--- config.mk ---
export PLATFORM = asap7
export DESIGN_NAME = fetch_queue
export DESIGN_NICKNAME = d
export VERILOG_FILES = /design/src/rtl/fetch_queue_pkg.sv /design/src/rtl/fetch_queue_ptr.sv /design/src/rtl/fetch_queue.sv
export SDC_FILE = /design/constraint.sdc
export NUM_CORES = 1
export LEC_CHECK = 0
export BUFFER_PORTS_ARGS = -buffer_cell BUFx2_ASAP7_75t_R
export CAP_MARGIN = 40
export CORE_MARGIN = 1.2
export CORE_UTILIZATION = 40
export CORNER = TC
export DETAILED_ROUTE_END_ITERATION = 8
export PLACE_DENSITY = 0.67
export SLEW_MARGIN = 30
export SYNTH_ARGS = -nofsm -noshare
export SYNTH_HDL_FRONTEND = slang
export SYNTH_SLANG_ARGS = --single-unit
--- constraint.sdc ---
# times in ps, capacitances in fF
create_clock -name clk -period 420 [get_ports clk]
set_clock_uncertainty 10 [all_clocks]
set_input_delay 21 -clock clk [delete_from_list [all_inputs] [get_ports clk]]
set_output_delay 21 -clock clk [all_outputs]
set_load 10 [all_outputs]
--- src/rtl/fetch_queue_pkg.sv ---
// Shared fetch/decode definitions: datapath width and the {pc, instr} entry
// exchanged between fetch, the fetch queue and decode.
package fetch_queue_pkg;

  localparam int WORD = 32;

  typedef struct packed {
    logic [WORD-1:0] pc;
    logic [WORD-1:0] instr;
  } fetchEntry_t;

  // Occupancy field width for a queue of the given depth (0..depth inclusive).
  function automatic int countBits(input int depth);
    return $clog2(depth) + 1;
  endfunction

endpackage

--- src/rtl/fetch_queue_ptr.sv ---
// Wrapping pointer register with increment enable and synchronous clear;
// clear wins over increment.
module fq_ptr #(
  parameter int W = 2
) (
  input  logic         clk,
  input  logic         rst_n,
  input  logic         clear,
  input  logic         inc,
  output logic [W-1:0] ptr
);

  // NOTE: sequential state is written with <= only, so every reader sees the
  // pre-edge value regardless of process evaluation order.
  always_ff @(posedge clk or negedge rst_n) begin
    if (!rst_n) begin
      ptr <= '0;
    end else if (clear) begin
      ptr <= '0;
    end else if (inc) begin
      ptr <= ptr + W'(1);
    end
  end

endmodule

--- src/rtl/fetch_queue.sv ---
// Ready/valid instruction buffer between fetch and decode, emptied on a
// control-flow redirect, with occupancy and flush statistics for perf/trace.
module fetch_queue #(
  parameter int WORD  = fetch_queue_pkg::WORD,
  parameter int DEPTH = 4,
  parameter int AFULL = DEPTH - 1,
  parameter int CNT_W = 16,
  localparam int PTR_W = $clog2(DEPTH),
  localparam int CNT_BITS = fetch_queue_pkg::countBits(DEPTH)
) (
  input  logic                clk,
  input  logic                reset,
  input  logic                push_valid,
  output logic                push_ready,
  input  logic [WORD-1:0]     push_pc,
  input  logic [WORD-1:0]     push_instr,
  output logic                pop_valid,
  input  logic                pop_ready,
  output logic [WORD-1:0]     pop_pc,
  output logic [WORD-1:0]     pop_instr,
  input  logic                flush,
  output logic [CNT_BITS-1:0] count,
  output logic                almost_full,
  output logic [CNT_W-1:0]    flushed_cnt
);

  typedef struct packed {
    logic [WORD-1:0] pc;
    logic [WORD-1:0] instr;
  } entry_t;

  localparam logic [CNT_BITS-1:0] DEPTH_C = CNT_BITS'(DEPTH);
  localparam logic [CNT_BITS-1:0] AFULL_C = CNT_BITS'(AFULL);

  // Sum is wide enough for both operands plus a carry so saturation is exact
  // even when the statistics counter is narrower than the occupancy field.
  localparam int SUM_W = ((CNT_W > CNT_BITS) ? CNT_W : CNT_BITS) + 1;
  localparam logic [SUM_W-1:0] STAT_MAX = SUM_W'({CNT_W{1'b1}});

  entry_t             mem [DEPTH];
  logic [PTR_W-1:0]   rdPtr;
  logic [PTR_W-1:0]   wrPtr;
  logic               pushFire;
  logic               popFire;
  logic [SUM_W-1:0]   flushSum;
  logic [CNT_W-1:0]   flushedNext;

  assign push_ready  = (count != DEPTH_C);
  assign pop_valid   = (count != '0);
  assign almost_full = (count >= AFULL_C);
  assign pop_pc      = mem[rdPtr].pc;
  assign pop_instr   = mem[rdPtr].instr;

  // A redirect squashes both handshakes in its cycle.
  assign pushFire = push_valid && push_ready && !flush;
  assign popFire  = pop_valid && pop_ready && !flush;

  fq_ptr #(.W(PTR_W)) u_rdPtr (
    .clk   (clk),
    .rst_n (reset),
    .clear (flush),
    .inc   (popFire),
    .ptr   (rdPtr)
  );

  fq_ptr #(.W(PTR_W)) u_wrPtr (
    .clk   (clk),
    .rst_n (reset),
    .clear (flush),
    .inc   (pushFire),
    .ptr   (wrPtr)
  );

  // NOTE: entry storage has no reset; its contents are only observed through
  // pop_valid, which is governed by the reset occupancy count.
  always_ff @(posedge clk) begin
    if (pushFire) begin
      mem[wrPtr] <= '{pc: push_pc, instr: push_instr};
    end
  end

  always_ff @(posedge clk or negedge reset) begin
    if (!reset) begin
      count <= '0;
    end else if (flush) begin
      count <= '0;
    end else if (pushFire && !popFire) begin
      count <= count + CNT_BITS'(1);
    end else if (popFire && !pushFire) begin
      count <= count - CNT_BITS'(1);
    end
  end

  always_comb begin
    flushSum    = SUM_W'(flushed_cnt) + SUM_W'(count);
    flushedNext = (flushSum > STAT_MAX) ? {CNT_W{1'b1}} : flushSum[CNT_W-1:0];
  end

  always_ff @(posedge clk or negedge reset) begin
    if (!reset) begin
      flushed_cnt <= '0;
    end else if (flush) begin
      flushed_cnt <= flushedNext;
    end
  end

endmodule

==> results of run 1 <==
## per-stage QoR
| stage | setup TNS [ps] | std cells | power, uW | setup slack (ps) |
|---|---|---|---|---|
| 2_1_floorplan | 0 | 1697 | 2220 | 115 |
| 3_3_place_gp | 0 | 1887 | 2360 | 84.5 |
| 3_5_place_dp | 0 | 1889 | 2380 | 78.4 |
| 4_1_cts | 0 | 2189 | 3000 | 10.0 |
| 5_1_grt | -271 | 2200 | 3110 | -13.0 |
| 6_report | -30.3 | 2200 | 3020 | -7.31 |
## what timing repair did
action | in CTS | in global routing
setup endpoints to repair | 0 | 38
setup buffers | 0 | 1
gates resized for setup | 0 | 29
hold endpoints to repair | 290 | 0
hold buffers | 270 | 0
## cells in the final DEF (no fill, tap or decap), types with 2 or more instances in the layout
master,synthesis,routed
OR2x4,2,2
OR3x1,17,17
OR5x1,3,3
OAI21x1,7,7
BUFx24,0,3
AOI21x1,2,2
NOR3x1,2,2
AO21x1,335,335
TIEHIx1,1,23
AO31x2,2,2
DFFHQNx1,256,256
NOR2x1,69,69
OR2x2,4,4
OR4x1,69,69
AND5x1,2,2
OR4x2,2,2
AOI22x1,2,2
BUFx8,0,7
AND4x1,193,193
INVx1,284,281
BUFx10,0,5
NAND2x1,70,62
BUFx16f,0,20
NAND2x2,0,8
BUFx3,4,43
XNOR2x2,3,3
AND3x1,10,10
DFFASRHQNx1,23,23
INVx2,1,5
AND2x2,6,6
BUFx2,158,413
OA21x2,70,70
OA211x2,66,66
MAJx2,2,2
BUFx6f,2,8
## Yosys cell counts, drive strengths merged
| cell type | count |
|---|---|
| AOI211 | 1 |
| OA21 | 70 |
| INV | 285 |
| OR2 | 6 |
| XNOR2 | 3 |
| AND2 | 6 |
| NOR2 | 69 |
| AND3 | 10 |
| BUF | 165 |
| TIEHI | 1 |
| NOR3 | 2 |
| AOI22 | 2 |
| OAI21 | 7 |
| AND5 | 2 |
| DFFHQN | 256 |
| NAND2 | 70 |
| OAI22 | 1 |
| AO211 | 1 |
| OA31 | 1 |
| OR5 | 3 |
| AOI21 | 2 |
| AND4 | 193 |
| OA222 | 1 |
| DFFASRHQN | 23 |
| MAJ | 2 |
| OR4 | 71 |
| FA | 1 |
| AO31 | 2 |
| AO21 | 336 |
| OR3 | 17 |
| OA211 | 66 |
## kinds of logic (layout without fill, tap and decap cells)
kind of cell               count (synthesis)  after routing
AOI/OAI and AO/OA                        490            490
xor gates and xnor gates                   3              3
adders and majority gates                  3              3
buffers and inverters                    450            789
DFF                                      279            279
other                                      1             23
and+or+nand+nor                          449            449
## worst max-delay path, cell delays in order, from the launching register on
cell and delay (ps):
DFFASRHQNx1 71, BUFx3 25, BUFx3 28, BUFx10 38
NOR2x1 27, AO21x1 26, AO21x1 21, BUFx2 36
## power breakdown
part,switching (uW),total (uW),internal (uW)
combinational,631,1080,446
clock,287,603,316
sequential,145,1340,1200
total,1060,3020,1960
## cell type report
class | instances | area share
multi-input combinational | 945 | 0.384
clock buffer | 26 | 0.0263
inverter | 285 | 0.0524
tap | 164 | 0.0200
sequential | 279 | 0.349
timing repair buffer | 474 | 0.162
tie | 23 | 0.00421
clock inverter | 4 | 0.00159
## registers in the layout, summed over array words and instances (netlist names)
signal       cells
mem            256
flushed_cnt     16
count            3
u_rdPtr.ptr      2
u_wrPtr.ptr      2
## path summary, 6_finish.rpt
| check | from | end | slack, ps | cells after the start |
|---|---|---|---|---|
| setup reg to reg | count[1]$_DFFE_PN0P_ | mem[2][30]$_DFFE_PP_ | 54 | 8 |
| hold / removal | push_valid | count[2]$_DFFE_PN0P_ | 7 | 6 |
| max in group asynchronous | reset | flushed_cnt[11]$_DFFE_PN0P_ | 354 | 6 |
| hold reg to reg | mem[0][6]$_DFFE_PP_ | mem[0][6]$_DFFE_PP_ | 55 | 2 |
| min in group asynchronous | reset | flushed_cnt[1]$_DFFE_PN0P_ | 16 | 6 |
| setup / recovery | u_rdPtr.ptr[0]$_DFFE_PN0P_ | pop_instr[24] | -7 | 7 |
## routing by layer
metal	vias to the layer above	global-route usage	wire length, um
M7	-	0	0
M3	1057	0.196	2460
M4	116	0.0186	484
M1	6399	-	-
M6	0	0	0
M2	8810	0.220	1900
M5	0	0.0168	113
==> flow_summary.yaml, run 1 <==
status:
  status: "finished, violations left"
  violations: "negative setup slack"
placed_design:
  port_buffers: 154
  place_area_um2: 209
  gp_congestion: 0.522
  hpwl_mm: 2.75
sta:
  hold_slack_ps: 6.70
  slew-limit-headroom: 0.188
  max_freq_ghz: 2.34
  drv_slew: 0
  rsz0062_at_grt: "true"
  fin_crit_sh: 1.02
  tightest_slew_ps: 260
  setup_viol: 9
  fin_crit_ps: 427
  finalHoldViolCount: 0
  setup_slack_ps: -7.31
logic_synthesis:
  ys_ff_latch: 279
  yosysTopAreaCell: "DFFHQNx1"
  yosys-top-cells-area: "DFFHQNx1 (37%), AO21x1 (15%), AND4x1 (9.9%)"
  synth_seq_area_share: 0.417
  netlist.area_leader.share: 0.374
  synth.distinct_cells: 38
  synthSimpleGateAreaFrac: 0.218
  synth_comb_area_leader: "compound AO/OA/AOI/OAI gates"
  postSynthAreaPerCell_um2: 0.119
  yosys.area_share.xor_xnor: 0.00241
  synth_compound_area_frac: 0.235
  synthAdderAreaFrac: 0.00234
  synth_warnings: 1
  synth_area_um2: 200
  postSynthCellCount: 1675
detailed_routing:
  postRouteAntennaNets: 0
  wl_per_cell_um: 2.26
  drt_wl_total_mm: 4.96
  drc: 0
  first_pass_iters: 4
  vias_per_cell: 7.45
  drt_iter0_markers: 327
  vias: 16400
clocking:
  cts.sinks: 279
  cts_buffer_depth: 3
  h-tree-depth: 1
  clk_pin_slew_worst_paths_ps: 17
  clock_latency_ps: 88
  cts_tree: "done"
  cts_buffers: 17
  cts-root-buf: "BUFx8"
critical_path:
  required_ps: 389
  cp-end-kind: "output pin"
  cp.arrival_ps: 396
  path_class: "flip-flop to output pin"
  worstPathMaxFanout: 50
  critPathLaunchType: "flip-flop"
floorplanning:
  core_area_um2: 494
  die_y_um: 24.7
  dieWidth_um: 24.7
  start_util: 0.405
  die_area_um2: 612
  io_pins: 155
  core.rowCount: 82
cells_and_area:
  multi_input_area_um2: 91.9
  fin_util: 0.484
  drive_gt1_frac: 0.333
  nets: 2095
  num-fill-cells: 2504
  syn_to_final_growth_pct: 19.7
  seq_area_um2: 83.4
  num_antenna_cells: 0
  fin_area_um2: 239
pwr:
  p_leak_uw: 0.214
  vdd_drop_max_uv: 4530
  powerDensity_nw_per_um2: 12600
global_routing:
  grt_max_degree: 131
  grt_pass1_vias: 15100
  grt_overflow: 0
  grt_use_total: 0.0932
  grt_pass1_wl_mm: 7.63
hold_path:
  holdCritPathClass: "input pin to flip-flop"
run:
  drv_cap: 0
(Power assumes the default switching activity.)
==> run 2, diff against run 1 <==
--- a/config.mk
+++ b/config.mk
@@ -11,7 +11,7 @@
 export CORE_UTILIZATION = 40
 export CORNER = TC
 export DETAILED_ROUTE_END_ITERATION = 8
-export PLACE_DENSITY = 0.67
+export PLACE_DENSITY = 0.7
 export SLEW_MARGIN = 30
 export SYNTH_ARGS = -nofsm -noshare
 export SYNTH_HDL_FRONTEND = slang
==> run 2 against run 1 <==
Net effect:
- the flow now finishes without violations
- hold slack got worse by 1.9 ps
- sequential power barely moved
- worst setup slack gained 10 ps
- register-to-register slack got worse by 22 ps
- via count up 0.15%
- final cell count fell by 0.64%
- critical path type unchanged
- critical endpoint is now pop_instr[26]
- highest routed layer unchanged
==> flow_summary.yaml, run 2 (synthesis gave the netlist of run 1 again) <==
status:
  status: "completed"
sta:
  fin_crit_ps: 417
  max_freq_ghz: 2.40
  tns_ps: 0
  rsz0062_at_grt: "false"
  finalHoldViolCount: 0
  tightest_slew_ps: 258
  slew-limit-headroom: 0.193
  setup_viol: 0
  drv_slew: 0
  fin_crit_sh: 0.993
placed_design:
  hpwl_mm: 2.74
  place_area_um2: 209
  port_buffers: 154
  place_inst: 1884
  gp_congestion: 0.540
floorplanning:
  io_pins: 155
  start_util: 0.405
  dieWidth_um: 24.7
  core_area_um2: 494
  die_area_um2: 612
  core.rowCount: 82
  die_y_um: 24.7
global_routing:
  grt_overflow: 0
  grt_use_total: 0.0938
  grt_max_degree: 196
  grt_pass1_wl_mm: 7.68
  gr-usage-m2: 0.223
  grt_busiest_layer: "M2"
  grt_pass1_vias: 15200
  grtUsagem3: 0.197
  use_m4: 0.0178
pwr:
  p_leak_uw: 0.209
  p_total_uw: 3040
  vdd_drop_max_uv: 4510
  powerDensity_nw_per_um2: 12800
cells_and_area:
  largest_register_ffs: 256
  syn_to_final_growth_pct: 18.6
  final_cell_count_no_fill: 2186
  reg.largest.list: "mem x256, flushed_cnt x16, count x3"
  drive_gt1_frac: 0.325
  regMostFlops: "mem"
  final_common_cell: "BUFx2"
  fin_area_um2: 237
  seq_area_um2: 83.4
  nets: 2081
  num_antenna_cells: 0
  final_cell_mix: "BUFx2 (424), AO21x1 (335), INVx1 (281)"
  num-fill-cells: 2511
  multi_input_area_um2: 91.6
critical_path:
  required_ps: 389
  cp.arrival_ps: 386
  crit_chain: "BUFx6f, BUFx10, NAND2x1, OA211x2, AO21x1, BUFx2"
  path_class: "flip-flop to output pin"
  worstPathMaxFanout: 57
  cp-end-kind: "output pin"
  reg2reg_depth: 7
  critPathLaunchType: "flip-flop"
  critPathSlowestCell: "DFFASRHQNx1"
  max_stage_delay_ps: 75
clocking:
  cts_buffer_depth: 3
  h-tree-depth: 1
  cts_tree: "done"
  cts-root-buf: "BUFx8"
  cts_buffers: 17
  cts.sinks: 279
  clock_latency_ps: 88
  cts_setup_buffers: 0
  clk_pin_slew_worst_paths_ps: 17
detailed_routing:
  drc: 0
  vias_per_cell: 7.51
  drt_wl_total_mm: 4.88
  first_pass_iters: 3
  vias: 16400
  wl_per_cell_um: 2.23
  postRouteAntennaNets: 0
  drt_iter0_markers: 435
hold_path:
  worstHoldPathCells: 6
  holdCritPathClass: "input pin to flip-flop"
run:
  drv_cap: 0
run 2: cell types whose count changed in the layout (fill, tap and decap cells not counted), moves of 2 or more:
| cell | change |
|---|---|
| BUFx16f | -4 |
| NAND2x2 | -6 |
| BUFx2 | +11 |
| NAND2x1 | +6 |
| BUFx3 | -19 |
| BUFx8 | -4 |
| BUFx24 | +2 |
run 2: area by class of cell:
class	count	area share
clock buffers	27	0.0294
clock inverters	3	0.00135
inverters	285	0.0529
multi-input cells	945	0.387
flip-flops and latches	279	0.352
well taps	164	0.0202
tie cells	23	0.00425
repair buffers	460	0.154
run 2: routing by layer:
layer / vias to the layer above / wire, um
M7: - / 0
M5: 0 / 117
M6: 0 / 0
M2: 8886 / 1870
M3: 1040 / 2420
M1: 6371 / -
M4: 110 / 480
run 2: path summary, 6_finish.rpt:
path | from | to | slack [ps]
worst max-delay path | u_rdPtr.ptr[0]$_DFFE_PN0P_ | pop_instr[26] | 3
worst min-delay path | push_valid | count[1]$_DFFE_PN0P_ | 5
worst max register to register | count[1]$_DFFE_PN0P_ | mem[1][40]$_DFFE_PP_ | 32
worst min register to register | mem[0][6]$_DFFE_PP_ | mem[0][6]$_DFFE_PP_ | 55
max in group asynchronous | reset | flushed_cnt[12]$_DFFE_PN0P_ | 354
min in group asynchronous | reset | flushed_cnt[2]$_DFFE_PN0P_ | 13
run 2: what timing repair did:
action,CTS,global route
resized for setup,0,7
setup endpoints to repair,0,26
hold buffers,270,0
hold endpoints to repair,289,0
run 2: metrics by stage:
stage | hold WS, ps | utilization | worst slack [ps]
after detailed placement | 30.4 | 0.423 | 68.8
after floorplan | -10.2 | - | 115
after global routing | 3.94 | 0.480 | 0.132
after global placement | 30.7 | 0.422 | 72.2
after CTS | 0.603 | 0.478 | 11.3
final | 4.77 | 0.480 | 2.85
run 2: power by group:
part | switching, uW | internal, uW | total [uW]
Combinational | 628 | 430 | 1060
Sequential | 143 | 1200 | 1340
Clock | 290 | 351 | 640
run 2: worst max-delay path: cells and delay by family (launching register included):
| kind | cells | cell delay (ps) |
|---|---|---|
| buffers and inverters | 3 | 105 |
| flip-flops | 1 | 75 |
| AO/OA/AOI/OAI | 2 | 49 |
| AND/OR/NAND/NOR | 1 | 32 |
